===== config.mk =====
export PLATFORM = asap7
export DESIGN_NAME = n2tl_rls_tracker
export DESIGN_NICKNAME = d
export VERILOG_FILES = /design/src/rtl/n2tl_rls_pkg.sv /design/src/rtl/n2tl_rls_slot.sv /design/src/rtl/n2tl_rls_tracker.sv
export SDC_FILE = /design/constraint.sdc
export NUM_CORES = 1
export LEC_CHECK = 0
export ABC_AREA = 1
export BUFFER_PORTS_ARGS = -buffer_cell BUFx2_ASAP7_75t_R
export CORE_MARGIN = 2.5
export CORE_UTILIZATION = 50
export CORNER = TC
export CTS_CLUSTER_SIZE = 10
export DETAILED_ROUTE_END_ITERATION = 12
export PLACE_DENSITY = 0.69
export SLEW_MARGIN = 15
export SYNTH_ARGS = -nofsm -noshare
export SYNTH_HDL_FRONTEND = slang
export SYNTH_SLANG_ARGS = --single-unit

===== constraint.sdc =====
# times in ps, capacitances in fF
create_clock -name clk -period 515 [get_ports clk]
set_input_delay 25.75 -clock clk [delete_from_list [all_inputs] [get_ports clk]]
set_output_delay 25.75 -clock clk [all_outputs]
set_load 0.5 [all_outputs]

===== src/rtl/n2tl_rls_pkg.sv =====
// n2tl_rls_pkg
// Shared definitions for the multi-slot TileLink Release tracker:
//   - one-hot slot-state encodings and the matching enum type
//   - default parameter values
//   - lowest-set-bit priority encoder used by the allocator and the
//     timeout reporter
//   - ASCII decode of a slot state for waveform/debug viewing
package n2tl_rls_pkg;

   localparam logic [2:0] SLOT_IDLE   = 3'h1;
   localparam logic [2:0] SLOT_ACK_WT = 3'h2;
   localparam logic [2:0] SLOT_DONE   = 3'h4;

   typedef enum logic [2:0] {
      ST_IDLE   = SLOT_IDLE,
      ST_ACK_WT = SLOT_ACK_WT,
      ST_DONE   = SLOT_DONE
   } slot_state_e;

   localparam int DEF_NUM_SLOTS      = 4;
   localparam int DEF_SRC_W          = 4;
   localparam int DEF_TMO_W          = 16;
   localparam int DEF_TIMEOUT_CYCLES = 1024;

   // Upper bound on NUM_SLOTS; encoder inputs are zero-padded to this width.
   localparam int MAX_SLOTS = 16;
   localparam int IDX_W     = 4;

   // Index of the lowest set bit; 0 when the vector is empty, so callers
   // qualify the result with a reduction-OR of the same vector.
   function automatic logic [IDX_W-1:0] lsb_index(input logic [MAX_SLOTS-1:0] vec);
      lsb_index = '0;
      for (int i = MAX_SLOTS - 1; i >= 0; i--) begin
         if (vec[i]) lsb_index = IDX_W'(i);
      end
   endfunction

   // Six-character state name for debug displays only.
   function automatic logic [47:0] slot_state_ascii(input slot_state_e s);
      case (s)
         ST_IDLE:   slot_state_ascii = "IDLE  ";
         ST_ACK_WT: slot_state_ascii = "ACK_WT";
         ST_DONE:   slot_state_ascii = "DONE  ";
         default:   slot_state_ascii = "??????";
      endcase
   endfunction

endpackage


===== src/rtl/n2tl_rls_slot.sv =====
// n2tl_rls_slot
// One outstanding-release slot: state machine, captured source ID and
// ACK_WT cycle counter. Matching and allocation decisions are made by the
// parent; this block only sequences its own state.
//
//   state     | meaning
//   ----------+------------------------------------------------------
//   ST_IDLE   | free, may be allocated
//   ST_ACK_WT | release issued, waiting for ReleaseAck with our source
//   ST_DONE   | ack seen this cycle, returns to IDLE on the next edge
//
// Ports:
//   clk, reset   clock, asynchronous active-high reset
//   alloc        parent selected this slot for the incoming release
//   alloc_src    source ID to capture on allocation
//   ack_hit      a ReleaseAck matching this slot arrived this cycle
//   state        current slot state
//   state_nxt    state after the coming edge (feeds occupancy/full)
//   src          captured source ID
//   tmo_hit      timeout decision this cycle (already loses to ack_hit)
module n2tl_rls_slot
   import n2tl_rls_pkg::*;
#(
   parameter int SRC_W          = DEF_SRC_W,
   parameter int TMO_W          = DEF_TMO_W,
   parameter int TIMEOUT_CYCLES = DEF_TIMEOUT_CYCLES
) (
   input  logic             clk,
   input  logic             reset,
   input  logic             alloc,
   input  logic [SRC_W-1:0] alloc_src,
   input  logic             ack_hit,
   output slot_state_e      state,
   output slot_state_e      state_nxt,
   output logic [SRC_W-1:0] src,
   output logic             tmo_hit
);

   localparam bit TMO_EN = (TIMEOUT_CYCLES != 0);
   localparam logic [TMO_W-1:0] TMO_LAST = TMO_EN ? TMO_W'(TIMEOUT_CYCLES - 1) : '0;

   logic [TMO_W-1:0] cnt;
   logic [TMO_W-1:0] cnt_nxt;
   logic [SRC_W-1:0] src_nxt;

   always_ff @(posedge clk or posedge reset) begin
      if (reset) begin
         state <= ST_IDLE;
         cnt   <= '0;
         src   <= '0;
      end else begin
         state <= state_nxt;
         cnt   <= cnt_nxt;
         src   <= src_nxt;
      end
   end

   always_comb begin
      state_nxt = state;
      cnt_nxt   = cnt;
      src_nxt   = src;
      // A matching ack in the terminal cycle takes precedence over timeout.
      tmo_hit   = TMO_EN && (state == ST_ACK_WT) && (cnt == TMO_LAST) && !ack_hit;
      case (state)
         ST_IDLE: begin
            if (alloc) begin
               state_nxt = ST_ACK_WT;
               src_nxt   = alloc_src;
               cnt_nxt   = '0;
            end
         end
         ST_ACK_WT: begin
            if (ack_hit) begin
               state_nxt = ST_DONE;
            end else if (tmo_hit) begin
               state_nxt = ST_IDLE;
            end else if (cnt != '1) begin
               cnt_nxt = cnt + TMO_W'(1);
            end
         end
         ST_DONE: begin
            state_nxt = ST_IDLE;
         end
         default: begin
            state_nxt = ST_IDLE;
         end
      endcase
   end

endmodule


===== src/rtl/n2tl_rls_tracker.sv =====
// n2tl_rls_tracker
// Tracks up to NUM_SLOTS outstanding TileLink Release transactions, keyed by
// source ID, between TL Logic and the OXmgr RX ReleaseAck path.
// New releases are accepted into the lowest free slot or rejected (no free
// slot, or the source is already outstanding). ReleaseAcks retire the slot
// with the same source; unmatched acks are flagged as stray. Each waiting
// slot times out after TIMEOUT_CYCLES cycles (0 disables).
//
// Ports:
//   clk, reset            clock, asynchronous active-high reset
//   release_req/_src      new release request and its source ID
//   release_ack_rcvd/_src ReleaseAck pulse and its source ID
//   release_req_ack       request accepted (registered pulse)
//   release_req_nack      request rejected (registered pulse)
//   release_done/_src     slot retired by matching ack, with its source
//   release_timeout/_src  slot timed out, with its source
//   stray_ack             ack matched no waiting slot
//   outstanding_cnt       slots in ACK_WT or DONE after the last edge
//   full                  no IDLE slot after the last edge
module n2tl_rls_tracker
   import n2tl_rls_pkg::*;
#(
   parameter int NUM_SLOTS      = DEF_NUM_SLOTS,
   parameter int SRC_W          = DEF_SRC_W,
   parameter int TMO_W          = DEF_TMO_W,
   parameter int TIMEOUT_CYCLES = DEF_TIMEOUT_CYCLES
) (
   input  logic                               clk,
   input  logic                               reset,
   input  logic                               release_req,
   input  logic [SRC_W-1:0]                   release_src,
   input  logic                               release_ack_rcvd,
   input  logic [SRC_W-1:0]                   release_ack_src,
   output logic                               release_req_ack,
   output logic                               release_req_nack,
   output logic                               release_done,
   output logic [SRC_W-1:0]                   release_done_src,
   output logic                               release_timeout,
   output logic [SRC_W-1:0]                   release_timeout_src,
   output logic                               stray_ack,
   output logic [$clog2(NUM_SLOTS+1)-1:0]     outstanding_cnt,
   output logic                               full
);

   localparam int CNT_W = $clog2(NUM_SLOTS + 1);

   slot_state_e      st       [NUM_SLOTS];
   slot_state_e      st_nxt   [NUM_SLOTS];
   logic [SRC_W-1:0] slot_src [NUM_SLOTS];

   logic [NUM_SLOTS-1:0] is_idle;
   logic [NUM_SLOTS-1:0] is_wt;
   logic [NUM_SLOTS-1:0] occ;
   logic [NUM_SLOTS-1:0] dup_vec;
   logic [NUM_SLOTS-1:0] ack_hit;
   logic [NUM_SLOTS-1:0] tmo_vec;
   logic [NUM_SLOTS-1:0] alloc_vec;
   logic [NUM_SLOTS-1:0] nxt_idle;

   logic [MAX_SLOTS-1:0] idle_pad;
   logic [MAX_SLOTS-1:0] tmo_pad;
   logic [IDX_W-1:0]     alloc_idx;
   logic [IDX_W-1:0]     tmo_idx;
   logic [SRC_W-1:0]     tmo_src_sel;
   logic                 alloc_ok;
   logic [CNT_W-1:0]     occ_cnt_nxt;

   always_comb begin
      is_idle  = '0;
      is_wt    = '0;
      occ      = '0;
      dup_vec  = '0;
      ack_hit  = '0;
      nxt_idle = '0;
      for (int i = 0; i < NUM_SLOTS; i++) begin
         is_idle[i]  = (st[i] == ST_IDLE);
         is_wt[i]    = (st[i] == ST_ACK_WT);
         // DONE still holds its source for one more cycle, so it blocks reuse.
         occ[i]      = (st[i] == ST_ACK_WT) || (st[i] == ST_DONE);
         dup_vec[i]  = occ[i] && (slot_src[i] == release_src);
         ack_hit[i]  = release_ack_rcvd && is_wt[i] && (slot_src[i] == release_ack_src);
         nxt_idle[i] = (st_nxt[i] == ST_IDLE);
      end
   end

   always_comb begin
      idle_pad                  = '0;
      idle_pad[NUM_SLOTS-1:0]   = is_idle;
      alloc_idx                 = lsb_index(idle_pad);
      alloc_ok                  = release_req && (|is_idle) && !(|dup_vec);
      alloc_vec                 = '0;
      for (int i = 0; i < NUM_SLOTS; i++) begin
         alloc_vec[i] = alloc_ok && (alloc_idx == IDX_W'(i));
      end
   end

   // Coincident timeouts cannot arise from single allocation per cycle, but
   // the lowest index is reported if they ever do.
   always_comb begin
      tmo_pad                = '0;
      tmo_pad[NUM_SLOTS-1:0] = tmo_vec;
      tmo_idx                = lsb_index(tmo_pad);
      tmo_src_sel            = '0;
      for (int i = 0; i < NUM_SLOTS; i++) begin
         if (tmo_idx == IDX_W'(i)) tmo_src_sel = slot_src[i];
      end
   end

   always_comb begin
      occ_cnt_nxt = '0;
      for (int i = 0; i < NUM_SLOTS; i++) begin
         occ_cnt_nxt = occ_cnt_nxt + CNT_W'(!nxt_idle[i]);
      end
   end

   for (genvar g = 0; g < NUM_SLOTS; g++) begin : g_slot
      n2tl_rls_slot #(
         .SRC_W          (SRC_W),
         .TMO_W          (TMO_W),
         .TIMEOUT_CYCLES (TIMEOUT_CYCLES)
      ) u_slot (
         .clk       (clk),
         .reset     (reset),
         .alloc     (alloc_vec[g]),
         .alloc_src (release_src),
         .ack_hit   (ack_hit[g]),
         .state     (st[g]),
         .state_nxt (st_nxt[g]),
         .src       (slot_src[g]),
         .tmo_hit   (tmo_vec[g])
      );
   end

   always_ff @(posedge clk or posedge reset) begin
      if (reset) begin
         release_req_ack     <= 1'b0;
         release_req_nack    <= 1'b0;
         release_done        <= 1'b0;
         release_done_src    <= '0;
         release_timeout     <= 1'b0;
         release_timeout_src <= '0;
         stray_ack           <= 1'b0;
         outstanding_cnt     <= '0;
         full                <= 1'b0;
      end else begin
         release_req_ack     <= alloc_ok;
         release_req_nack    <= release_req && !alloc_ok;
         release_done        <= |ack_hit;
         release_done_src    <= (|ack_hit) ? release_ack_src : '0;
         release_timeout     <= |tmo_vec;
         release_timeout_src <= (|tmo_vec) ? tmo_src_sel : '0;
         stray_ack           <= release_ack_rcvd && !(|ack_hit);
         outstanding_cnt     <= occ_cnt_nxt;
         full                <= !(|nxt_idle);
      end
   end

endmodule

; ---- Word level (Yosys, flattened, before mapping)
; Index checks and enable logic that the tools add are counted.
[totals]
register_bits = 109
output_inout_bits = 17
wordCells = 195
[op_classes]
add_sub_neg = 7
n_eq_ne = 54
n_mux = 50
n_reduce_logical = 63
[ops]
columns = op, count
row1 = two-way mux 16 bit, 16
row2 = case mux 16 bit (2 select lines), 4
row3 = adder 16 x 1 -> 16 bit (second input constant), 4
row4 = equality test 16 x 10 -> 1 bit (second input constant), 4
row5 = inequality test 16 bit (second input constant), 4
row6 = two-way mux 4 bit, 12
row7 = two-way mux 3 bit, 12
row8 = equality test 4 bit, 8
row9 = logical AND 1 bit, 28
row10 = equality test 3 x 1 -> 1 bit (second input constant), 8
row11 = case mux 3 bit (2 select lines), 4
row12 = AND reduction 5 bit, 4
row13 = OR reduction 4 bit, 5
row14 = equality test 4 x 2 -> 1 bit (second input constant), 4
row15 = inequality test 2 x 1 -> 1 bit (second input constant), 8
row16 = inequality test 2 bit (second input constant), 8
row17 = equality test 3 x 2 -> 1 bit (second input constant), 4
row18 = equality test 3 bit (second input constant), 4
row19 = zero test 1 bit, 12
row20 = equality test 4 x 1 -> 1 bit (second input constant), 2
row21 = zero test 4 bit, 2
row22 = AND reduction 2 bit, 4
row23 = nonzero test 2 bit, 4
row24 = logical OR 1 bit, 4
row25 = other kinds (4), 5

; ---- Longest topological paths before layout
; Gate-level depths: netlist of run 1.
[depth]
word_depth = 15
depth_mapped = 17
depth_no_buf = 15

; ---- Cells and area by module
; Synthesis of run 1 repeated with hierarchy kept, for this count alone.
[hier_totals]
hier_cells = 960
area_unflattened_um2 = 122.122
[modules_own_cells]
columns = mod, n_inst, cells_per_inst, area_per_inst_um2, seq_area_each_um2
row1 = n2tl_rls_slot, 4, 189, 24.130, 8.719
row2 = n2tl_rls_tracker, 1, 204, 25.602, 6.065

; ---- Worst setup path before layout of run 1
; No wires, ideal clock.
[synth_path]
path_type = reg2reg
start = register g_slot[0].u_slot.src[0]
end = register outstanding_cnt[1]
setup_time_ps = 19.0
t_arrival_ps = 438.3
required_ps = 496.0
path_slack_ps = 57.7
stages_incl_launch_ff = 15
synth_period_minus_slack_ps = 457.3
path_cell_list = DFFASRHQNx1 XOR2x2 NAND3x1 NOR2x1 NOR2x1 NAND3x2 INVx6 AOI21x1 INVx5 NOR2x1 INVx1 FAx1 INVx1 OAI21x1 XOR2x2
[synth_via]
elab_cells_between_ends = 34
classes_between = add/sub: 3 / eq/ne: 6 / mux: 10 / reduce/logical: 15
[synth_rtl]
columns = element, line_no
row1 = start: declaration, n2tl_rls_slot.sv:35  ; output logic [SRC_W-1:0] src,
row2 = start signal: assignment, n2tl_rls_slot.sv:54  ; src <= src_nxt;
row3 = equality test 4 bit, n2tl_rls_tracker.sv:80  ; dup_vec[i] = occ[i] && (slot_src[i] == release_src);
row4 = logical AND 1 bit, n2tl_rls_tracker.sv:80
row5 = OR reduction 4 bit, n2tl_rls_tracker.sv:90  ; alloc_ok = release_req && (|is_idle) && !(|dup_vec);
row6 = zero test 1 bit, n2tl_rls_tracker.sv:90
row7 = logical AND 1 bit, n2tl_rls_tracker.sv:90
row8 = net alloc_ok, n2tl_rls_tracker.sv:65  ; logic alloc_ok;
row9 = logical AND 1 bit, n2tl_rls_tracker.sv:93  ; alloc_vec[i] = alloc_ok && (alloc_idx == IDX_W'(i));
row10 = two-way mux 3 bit, n2tl_rls_slot.sv:66  ; if (alloc) begin
row11 = case mux 3 bit (2 select lines), n2tl_rls_slot.sv:64  ; case (state)
row12 = net g_slot[3].u_slot.state_nxt[1], n2tl_rls_slot.sv:34  ; output slot_state_e state_nxt,
row13 = equality test 3 x 1 -> 1 bit, n2tl_rls_tracker.sv:82  ; nxt_idle[i] = (st_nxt[i] == ST_IDLE);
row14 = zero test 1 bit, n2tl_rls_tracker.sv:112  ; occ_cnt_nxt = occ_cnt_nxt + CNT_W'(!nxt_idle[i]);
row15 = adder 3 x 1 -> 3 bit, n2tl_rls_tracker.sv:112
row16 = net occ_cnt_nxt[1], n2tl_rls_tracker.sv:66  ; logic [CNT_W-1:0] occ_cnt_nxt;
row17 = end signal: assignment, n2tl_rls_tracker.sv:153  ; outstanding_cnt <= occ_cnt_nxt;
row18 = end: declaration, n2tl_rls_tracker.sv:41  ; output logic [$clog2(NUM_SLOTS+1)-1:0] outstanding_cnt,
; The timed path passes the listed nets, and every way through them passes these cells.
; A chain may end at the register's enable or synchronous reset.

; ---- Worst setup path after layout of run 1
[layout_path]
start = register g_slot[0].u_slot.src[1]
end = register outstanding_cnt[1]
; The elaborated chain is that of the path after synthesis.

==> results of run 1 <==
==> cells by family (layout without fill, tap and decap cells) <==
logic type | count (synthesis) | after routing | share of synthesized area, %
other cells | 1 | 108 | 0.03892
fa+ha+maj | 1 | 1 | 0.1816
compound gates | 200 | 200 | 19.56
simple gates | 352 | 352 | 29.91
xor+xnor | 39 | 39 | 5.565
flops | 108 | 108 | 36.42
buf+inv | 171 | 210 | 8.315
==> area by class of cell <==
class / count / share of cell area, %
clock buffers: 9 / 0.7433
clock inverters: 7 / 1.144
inverters: 141 / 5.120
multi-input cells: 592 / 50.22
flip-flops and latches: 108 / 33.13
well taps: 108 / 2.548
tie cells: 108 / 3.823
repair buffers: 53 / 3.268
==> metrics by stage <==
| step | cells | cell area, sq um | utilization [%] | total power, uW | hold WS, ps |
|---|---|---|---|---|---|
| 2_1_floorplan | 979 | 117.1 | - | 753.0 | 32.54 |
| 3_3_place_gp | 1097 | 120.3 | 55.36 | 785.3 | 56.36 |
| 3_5_place_dp | 1097 | 120.3 | 55.36 | 788.8 | 56.38 |
| 4_1_cts | 1126 | 123.6 | 56.87 | 928.2 | 1.086 |
| 5_1_grt | 1126 | 123.6 | 56.87 | 963.2 | 0.3718 |
| 6_report | 1126 | 123.6 | 56.87 | 923.8 | 4.571 |
==> power by group through the flow <==
stage                     Sequential (uW)  Clock, uW  Combinational (uW)
after floorplan                       328          0                 425
after global placement                337          0                 448
after detailed placement              339          0                 450
after CTS                             333        143                 453
after global routing                  337        150                 476
final                                 333        140                 452
==> final timing paths <==
check | slack [ps] | from | end | cells after the start
worst max-delay path | 49 | g_slot[0].u_slot.src[1]$_DFFE_PP0P_ | outstanding_cnt[1]$_DFF_PP0_ | 14
min in group asynchronous | 8 | reset | release_done_src[2]$_DFF_PP0_ | 3
worst max register to register | 49 | g_slot[0].u_slot.src[1]$_DFFE_PP0P_ | outstanding_cnt[1]$_DFF_PP0_ | 14
max in group asynchronous | 380 | reset | g_slot[1].u_slot.cnt[9]$_DFFE_PP0P_ | 4
worst min register to register | 61 | g_slot[1].u_slot.cnt[15]$_DFFE_PP0P_ | g_slot[1].u_slot.cnt[15]$_DFFE_PP0P_ | 1
worst min-delay path | 5 | release_src[1] | g_slot[3].u_slot.src[1]$_DFFE_PP0P_ | 3
==> worst reg2reg max path, stage by stage, from the launching register on <==
cell	delay [ps]
DFFASRHQNx1	89
XOR2x2	47
NAND3x1	11
NOR2x1	12
NOR2x1	19
NAND3x2	37
INVx6	21
AOI21x1	27
INVx5	15
NOR2x1	15
INVx1	15
FAx1	64
INVx1	24
OAI21x1	19
XOR2x2	36
==> layer usage <==
metal | up-vias | GRT usage, % | routed length, um
M1 | 2928 | - | -
M2 | 4157 | 15.31 | 835
M3 | 324 | 11.97 | 984
M4 | 25 | 1.504 | 171
M5 | 0 | 1.130 | 30
M6 | 0 | 0 | 0
M7 | - | 0 | 0
==> registers in the layout, indices dropped and copies added (netlist names), 2 cells and up <==
name,count
g_slot.u_slot.cnt,64
g_slot.u_slot.src,16
g_slot.u_slot.state,12
release_done_src,4
release_timeout_src,4
outstanding_cnt,2
==> cell usage after synthesis, types with 2 or more instances <==
cell type,n
NOR2x2,3
OR4x1,6
AO21x1,53
OR2x2,3
NAND3x1,14
BUFx6f,10
BUFx4f,2
NAND2x1,95
AOI21x1,44
AND4x1,3
AND3x1,27
XNOR2x2,5
DFFASRHQNx1,108
AOI22x1,2
NOR3x1,12
OR5x1,2
OA21x2,8
NOR2x1,124
XOR2x2,34
AND2x2,36
OR3x1,18
INVx1,139
BUFx2,15
OAI21x1,88
BUFx3,3
AND5x1,2
AOI211x1,4
NAND2x2,4
==> impl_metrics.json, run 1 <==
{
  "viasPerCell": 6.602,
  "seq_area_sq_um": 40.94,
  "cp.arrival_ps": 522,
  "syn2layout_area_growth_pct": 9.950,
  "path_clk_slew_ps": 36,
  "ys.flop_type": "DFFASRHQNx1",
  "path_common_cell": "NOR2x1",
  "cts_setup_buffers": 0,
  "synth_cell_types": 36,
  "core_area_sq_um": 217.3,
  "rows": 54,
  "drt_iter0_drc": 148,
  "htreeDepth": 3,
  "syn_area_per_cell_sq_um": 0.1289,
  "antenna_cells": 0,
  "first_pass_iters": 3,
  "ys_ff_latch": 108,
  "intPower_uw": 487.9,
  "multiInputGateArea_sq_um": 62.07,
  "max_slew.worst_pin.slew_ps": 219.7,
  "finalSetupViolCount": 0,
  "hp-class": "primary input to flip-flop",
  "fin_skew_ps": 7.644,
  "drc": 0,
  "netlist_instances": 872,
  "die_h_um": 19.99,
  "status": "complete, no violations",
  "layout_commonest_cell": "INVx1",
  "maxCapViolCount": 0,
  "grt_max_degree": 65,
  "grt.overflow.total": 0,
  "relSlewSlack_pct": 31.34,
  "cts_max_path_buffers": 2,
  "clock_tree.root_cell": "BUFx4",
  "swShare_pct": 47.17,
  "final_cell_mix": "138 x INVx1, 124 x NOR2x1, 108 x DFFASRHQNx1, 108 x TIEHIx1, 95 x NAND2x1",
  "slowest_delay_ps": 89,
  "switchingPower_uw": 435.8,
  "yosysSeqAreaShare_pct": 36.42,
  "dp_hpwl_um": 1496,
  "cts_inserted_buffers": 9,
  "path_class": "flip-flop to flip-flop",
  "post-place-ws_ps": 57.76,
  "port_buffers": 28,
  "rsz0062_at_grt": "false",
  "crit_family": "simple AND/OR/NAND/NOR gates",
  "synth_top_area_share_pct": 36.42,
  "worst_path_max_delay_cell": "DFFASRHQNx1",
  "clock-sinks": 108,
  "power.clock.fraction_pct": 15.1,
  "clock_latency_ps": 71,
  "power.density_nw_per_um2": 7475,
  "p_comb_share_pct": 48.9,
  "layout_setup_ws_ps": 48.86,
  "ir_drop_uv": 2782,
  "async_reset_ff_share_pct": 100.0,
  "seq_power_share_pct": 36.0,
  "period_minus_slack_ps": 466.1,
  "critPathBufInv": 4,
  "grt_pass1_vias": 6632,
  "yosys_warnings": 1,
  "yosys-top-cells-area": "DFFASRHQNx1 36%, NOR2x1 9.7%, OAI21x1 9.1%",
  "num_vias": 7434,
  "die_area_sq_um": 399.7,
  "synth_top_cell_by_area": "DFFASRHQNx1",
  "start_kind": "flip-flop",
  "tritoncts": "done",
  "wirelength_um": 2021,
  "crit_fanout": 9,
  "ant_nets": 0,
  "layout-drive-gt1-share_pct": 16.60,
  "io_pins": 29,
  "p_leak_uw": 0.08388,
  "path_cells": "XOR2x2 > NAND3x1 > NOR2x1 > NOR2x1 > NAND3x2 > INVx6 > AOI21x1 > INVx5 > NOR2x1 > INVx1 > FAx1 > INVx1 > OAI21x1 > XOR2x2",
  "end_kind": "flip-flop",
  "cts_resized": 0,
  "syn-cell-area_sq_um": 112.4,
  "start_util_pct": 51.72,
  "final_nets": 1026,
  "fmax_mhz": 2145,
  "grt_usage_pct": 6.167,
  "cts_hold_buf": 13,
  "post_drt_wl_per_cell_um": 1.795,
  "die_x_um": 19.99,
  "final.period_utilization_pct": 90.51,
  "gp_congestion": 0.5644,
  "grt_pass1_wl_um": 3309,
  "fillerInstances": 1214,
  "fin_tns_setup_ps": 0,
  "hold_viol_final": 0,
  "finalMaxSlewViolations": 0,
  "required_ps": 571
}
(Power assumes the default switching activity.)
==> run 2, diff against run 1 <==
- BUFFER_PORTS_ARGS: -buffer_cell BUFx2_ASAP7_75t_R -> -buffer_cell BUFx3_ASAP7_75t_R
==> run 2 against run 1 <==
  * First-iteration DRC count is 29% higher
  * Highest routed layer unchanged
  * Non-clock buffer count grew 9
  * Clock power down 4%
  * Cell area increased by 0.66%
  * Clock-buffer cell count stayed put
  * Critical path depth unchanged
  * Routed wire length decreased by 0.99%
  * Register-to-register slack got worse by 2 ps
==> impl_metrics.json, run 2 (synthesis results as in run 1) <==
{
  "grt_usage_pct": 6.078,
  "core_area_sq_um": 217.3,
  "wirelength_um": 2001,
  "power.density_nw_per_um2": 7392,
  "hold_viol_final": 0,
  "cp.arrival_ps": 523,
  "path_clk_slew_ps": 35,
  "path_cells": "XOR2x2 > NAND2x1 > NOR2x1 > NOR2x1 > NAND3x2 > INVx6 > AOI21x1 > INVx5 > NOR2x1 > INVx1 > FAx1 > INVx1 > OAI21x1 > XOR2x2",
  "cts_resized": 0,
  "num_vias": 7364,
  "first_pass_iters": 3,
  "critPathBufInv": 4,
  "drt_iter0_drc": 191,
  "clock_latency_ps": 71,
  "finalCoreUtilization_pct": 57.25,
  "slowest_delay_ps": 89,
  "place_area_sq_um": 120.8,
  "clock_tree.root_cell": "BUFx4",
  "grt.overflow.total": 0,
  "relSlewSlack_pct": 31.44,
  "finalMaxSlewViolations": 0,
  "crit_fanout": 9,
  "start_kind": "flip-flop",
  "worst_path_max_delay_cell": "DFFASRHQNx1",
  "grt_max_degree": 62,
  "layout_setup_ws_ps": 47.11,
  "reg_top3": "g_slot.u_slot.cnt x64, g_slot.u_slot.src x16, g_slot.u_slot.state x12",
  "io_pins": 29,
  "port_buffers": 28,
  "syn2layout_area_growth_pct": 10.68,
  "m3_length_um": 982,
  "maxCapViolCount": 0,
  "wl_m4_um": 148,
  "dp_hpwl_um": 1478,
  "path_common_cell": "NOR2x1",
  "fmax_mhz": 2137,
  "end_kind": "flip-flop",
  "htreeDepth": 3,
  "p_leak_uw": 0.08584,
  "ant_nets": 0,
  "ir_drop_uv": 2412,
  "clock-sinks": 108,
  "fillerInstances": 1198,
  "postLayoutCellArea_sq_um": 124.4,
  "rsz0062_at_grt": "false",
  "finalSetupViolCount": 0,
  "required_ps": 570,
  "period_minus_slack_ps": 467.9,
  "final.period_utilization_pct": 90.85,
  "start_util_pct": 51.72,
  "layout_commonest_cell": "INVx1",
  "fin_skew_ps": 6.473,
  "final_cell_mix": "138 x INVx1, 124 x NOR2x1, 108 x DFFASRHQNx1, 108 x TIEHIx1, 95 x NAND2x1",
  "tritoncts": "done",
  "crit_family": "simple AND/OR/NAND/NOR gates",
  "gp_congestion": 0.5637,
  "top_register": "g_slot.u_slot.cnt",
  "grt_pass1_wl_um": 3264,
  "cts_max_path_buffers": 2,
  "antenna_cells": 0,
  "status": "complete, no violations",
  "post-place-ws_ps": 57.09,
  "grt_pass1_vias": 6639,
  "path_class": "flip-flop to flip-flop",
  "final_nets": 1035,
  "rows": 54,
  "hp-class": "primary input to flip-flop",
  "viasPerCell": 6.488,
  "layout-drive-gt1-share_pct": 17.33,
  "die_h_um": 19.99,
  "largest_reg_flops": 64,
  "fin_tns_setup_ps": 0,
  "wl_m2_um": 837,
  "cts_inserted_buffers": 9,
  "max_slew.worst_pin.slew_ps": 219.4,
  "post_drt_wl_per_cell_um": 1.763,
  "drc": 0,
  "die_area_sq_um": 399.7,
  "die_x_um": 19.99
}
[run 2: cell types whose count changed in the layout (fill, tap and decap cells not counted), sizes merged]
cell / previous run / this run
BUF: 62 / 71
INV: 145 / 146
CKINVDC: 3 / 2
[run 2: worst reg2reg max path, delay by kind of cell (launching register included)]
| family | cells | stage delay, ps |
|---|---|---|
| simple gates | 5 | 95 |
| xor+xnor | 2 | 83 |
| compound gates | 2 | 46 |
| fa+ha+maj | 1 | 65 |
| flops | 1 | 89 |
| buf+inv | 4 | 74 |
[run 2: report_power, final]
part	internal (uW)	total [uW]	switching, uW
clock	40.8	134	93.3
sequential	261	333	71.9
combinational	187	452	265
[run 2: through the flow]
stage	hold WS (ps)	instances	total power [uW]
finish	3.873	1135	919.5
global route	0.1303	1135	960.3
CTS	0.6122	1134	925.1
detailed placement	53.47	1098	789.9
global placement	52.94	1098	787.9
floorplan	32.54	979	753.0
[run 2: layout make-up]
type	instances	area, sq um	area share, %
clock inverter	7	1.152	0.9259
timing repair buffer	62	5.118	4.114
tie	108	4.724	3.797
inverter	141	6.328	5.087
multi-input combinational	592	62.07	49.89
tap	108	3.149	2.532
sequential	108	40.94	32.91
clock buffer	9	0.9185	0.7384
[run 2: worst paths after layout]
check                                                           from                              endpoint  slack, ps  depth (start not counted)
worst max-delay path             g_slot[0].u_slot.src[3]$_DFFE_PP0P_          outstanding_cnt[1]$_DFF_PP0_         47                         14
worst min-delay path                                  release_src[2]   g_slot[2].u_slot.src[2]$_DFFE_PP0P_          4                          3
worst max register to register   g_slot[0].u_slot.src[3]$_DFFE_PP0P_          outstanding_cnt[1]$_DFF_PP0_         47                         14
worst min register to register  g_slot[1].u_slot.cnt[15]$_DFFE_PP0P_  g_slot[1].u_slot.cnt[15]$_DFFE_PP0P_         61                          1
max in group asynchronous                                      reset   g_slot[0].u_slot.src[0]$_DFFE_PP0P_        398                          4
min in group asynchronous                                      reset   g_slot[0].u_slot.state[2]$_DFF_PP0_         10                          3
[run 2: metal layers]
layer | vias to the layer above | global-route usage (%) | part of all wire (%)
M7 | - | 0 | 0
M6 | 0 | 0 | 0
M5 | 0 | 1.179 | 1.6
M4 | 29 | 1.255 | 7.4
M3 | 306 | 12.15 | 49
M2 | 4083 | 14.82 | 42
M1 | 2946 | - | -
[run 2: repair_timing]
action | 4_1_cts | 5_1_grt
endpoints found under the hold margin | 55 | 1
hold buffers | 20 | 1
setup buffers | 0 | 0
==> run 3, diff against run 2 <==
==> constraint.sdc (replaced) <==
# times in ps, capacitances in fF
create_clock -name clk -period 515 [get_ports clk]
set_input_delay 77.25 -clock clk [delete_from_list [all_inputs] [get_ports clk]]
set_output_delay 77.25 -clock clk [all_outputs]
set_load 0.5 [all_outputs]
==> run 3 against run 2 <==
  * Via count decreased by 1.0%
  * Clock skew decreased by 0.40 ps
  * Maximum frequency increased by 0.13%
  * Core utilization decreased by 0.74 points
  * Critical path depth unchanged
  * Clock-buffer cell count increased by 2
  * Sequential power decreased by 2%
  * Worst setup slack improved by 0.60 ps
  * Sequential share of layout area increased by 0.43 points
  * Critical endpoint unchanged
==> impl_metrics.json, run 3 (synthesis results as in run 1) <==
{
  "tritoncts": "done",
  "status": "complete, no violations",
  "fin_tns_setup_ps": 0,
  "hold_viol_final": 0,
  "required_ps": 567,
  "viasPerCell": 6.526,
  "grt_max_degree": 70,
  "finalSetupViolCount": 0,
  "path_class": "flip-flop to flip-flop",
  "drc": 0,
  "fillerInstances": 1248,
  "period_minus_slack_ps": 467.3,
  "cts_hold_buf": 0,
  "top_register": "g_slot.u_slot.cnt",
  "p_leak_uw": 0.08487,
  "path_common_cell": "NOR2x1",
  "power.density_nw_per_um2": 7541,
  "die_x_um": 19.99,
  "maxCapViolCount": 0,
  "post_drt_wl_per_cell_um": 1.765,
  "htreeDepth": 3,
  "gp_congestion": 0.5544,
  "seq_area_sq_um": 40.94,
  "wirelength_um": 1971,
  "reg_top3": "g_slot.u_slot.cnt x64, g_slot.u_slot.src x16, g_slot.u_slot.state x12",
  "layout_commonest_cell": "INVx1",
  "relSlewSlack_pct": 28.78,
  "worst_path_max_delay_cell": "DFFASRHQNx1",
  "timing.rr.start": "g_slot[3].u_slot.cnt[0]$_DFFE_PP0P_",
  "finalMaxSlewViolations": 0,
  "cp_num_cells": 14,
  "crit_family": "simple AND/OR/NAND/NOR gates",
  "final.period_utilization_pct": 90.74,
  "regToRegSetupSlack_ps": 48,
  "reg2reg_depth": 14,
  "grt_pass1_wl_um": 3194,
  "slowest_delay_ps": 78,
  "rr_endpoint": "outstanding_cnt[1]$_DFF_PP0_",
  "dp_hpwl_um": 1500,
  "first_pass_iters": 4,
  "clock-sinks": 108,
  "layout-drive-gt1-share_pct": 15.86,
  "critPathBufInv": 3,
  "end_kind": "flip-flop",
  "grt_usage_pct": 5.931,
  "cts_inserted_buffers": 9,
  "final_nets": 1017,
  "num_vias": 7290,
  "cts_max_path_buffers": 2,
  "port_buffers": 28,
  "fin_skew_ps": 6.074,
  "cts_resized": 0,
  "rsz0062_at_grt": "false",
  "die_area_sq_um": 399.7,
  "fmax_mhz": 2140,
  "grt_pass1_vias": 6510,
  "grt.overflow.total": 0,
  "clock_tree.root_cell": "BUFx4",
  "final_cell_mix": "138 x INVx1, 124 x NOR2x1, 108 x DFFASRHQNx1, 108 x TIEHIx1, 95 x NAND2x1",
  "cp-startpoint": "g_slot[3].u_slot.cnt[0]$_DFFE_PP0P_",
  "core_area_sq_um": 217.3,
  "start_kind": "flip-flop",
  "ant_nets": 0,
  "start_util_pct": 51.72,
  "rows": 54,
  "max_slew.worst_pin.slew_ps": 227.9,
  "multiInputGateArea_sq_um": 62.07,
  "syn2layout_area_growth_pct": 9.249,
  "crit_fanout": 5,
  "hp-class": "primary input to flip-flop",
  "drt_iter0_drc": 166,
  "cp.arrival_ps": 520,
  "path_cells": "NOR2x1 > NAND2x1 > NOR2x1 > NAND3x1 > NOR2x1 > NOR2x1 > AOI21x1 > INVx5 > NOR2x1 > INVx1 > FAx1 > INVx1 > OAI21x1 > XOR2x2",
  "ir_drop_uv": 2573,
  "crit_path_end": "outstanding_cnt[1]$_DFF_PP0_",
  "path_clk_slew_ps": 31,
  "io_pins": 29,
  "clock_latency_ps": 70,
  "cts_setup_buffers": 0,
  "hold_slack_ps": 27.96,
  "die_h_um": 19.99,
  "antenna_cells": 0,
  "largest_reg_flops": 64
}
## run 3: where the power goes
part	internal [uW]	switching (uW)
registers	261	66.2
clock network	46.5	84.2
logic	193	274
## run 3: metal layers
layer,track usage (%),wire length (um)
M7,0,0
M6,0,0
M5,0.8449,25
M4,1.552,142
M3,12.13,994
M2,14.11,808
## run 3: stage by stage
step | worst slack, ps | utilization [%] | power, uW | cells | cell area [sq um]
final | 47.71 | 56.51 | 926.0 | 1117 | 122.8
after global routing | 14.71 | 56.51 | 965.2 | 1117 | 122.8
after CTS | 46.35 | 56.51 | 931.8 | 1117 | 122.8
after detailed placement | 38.95 | 55.76 | 802.1 | 1101 | 121.2
after global placement | 48.34 | 55.76 | 800.0 | 1101 | 121.2
after floorplan | 20.98 | - | 753.0 | 979 | 117.1
## run 3: layout make-up
class | count | area share (%)
clock buffer | 11 | 0.9736
tap | 108 | 2.565
sequential | 108 | 33.34
clock inverter | 5 | 0.3443
multi-input combinational | 592 | 50.55
inverter | 141 | 5.153
timing repair buffer | 44 | 3.230
tie | 108 | 3.847
## run 3: worst min path at each step
stage                                          from                                    to  slack (ps)  depth (start not counted)
2_1_floorplan  g_slot[1].u_slot.cnt[15]$_DFFE_PP0P_  g_slot[1].u_slot.cnt[15]$_DFFE_PP0P_          58                          1
3_3_place_gp   g_slot[1].u_slot.cnt[15]$_DFFE_PP0P_  g_slot[1].u_slot.cnt[15]$_DFFE_PP0P_          63                          1
3_5_place_dp   g_slot[1].u_slot.cnt[15]$_DFFE_PP0P_  g_slot[1].u_slot.cnt[15]$_DFFE_PP0P_          63                          1
4_1_cts                                 release_req            release_req_nack$_DFF_PP0_          24                          2
5_1_grt                                 release_req            release_req_nack$_DFF_PP0_          22                          2
6_report                                release_req            release_req_nack$_DFF_PP0_          28                          2
## run 3: worst reg2reg max path: stages, from the launching register on
cell,delay (ps)
DFFASRHQNx1,78
NOR2x1,31
NAND2x1,35
NOR2x1,39
NAND3x1,24
NOR2x1,21
NOR2x1,17
AOI21x1,19
INVx5,15
NOR2x1,14
INVx1,17
FAx1,63
INVx1,24
OAI21x1,19
XOR2x2,36
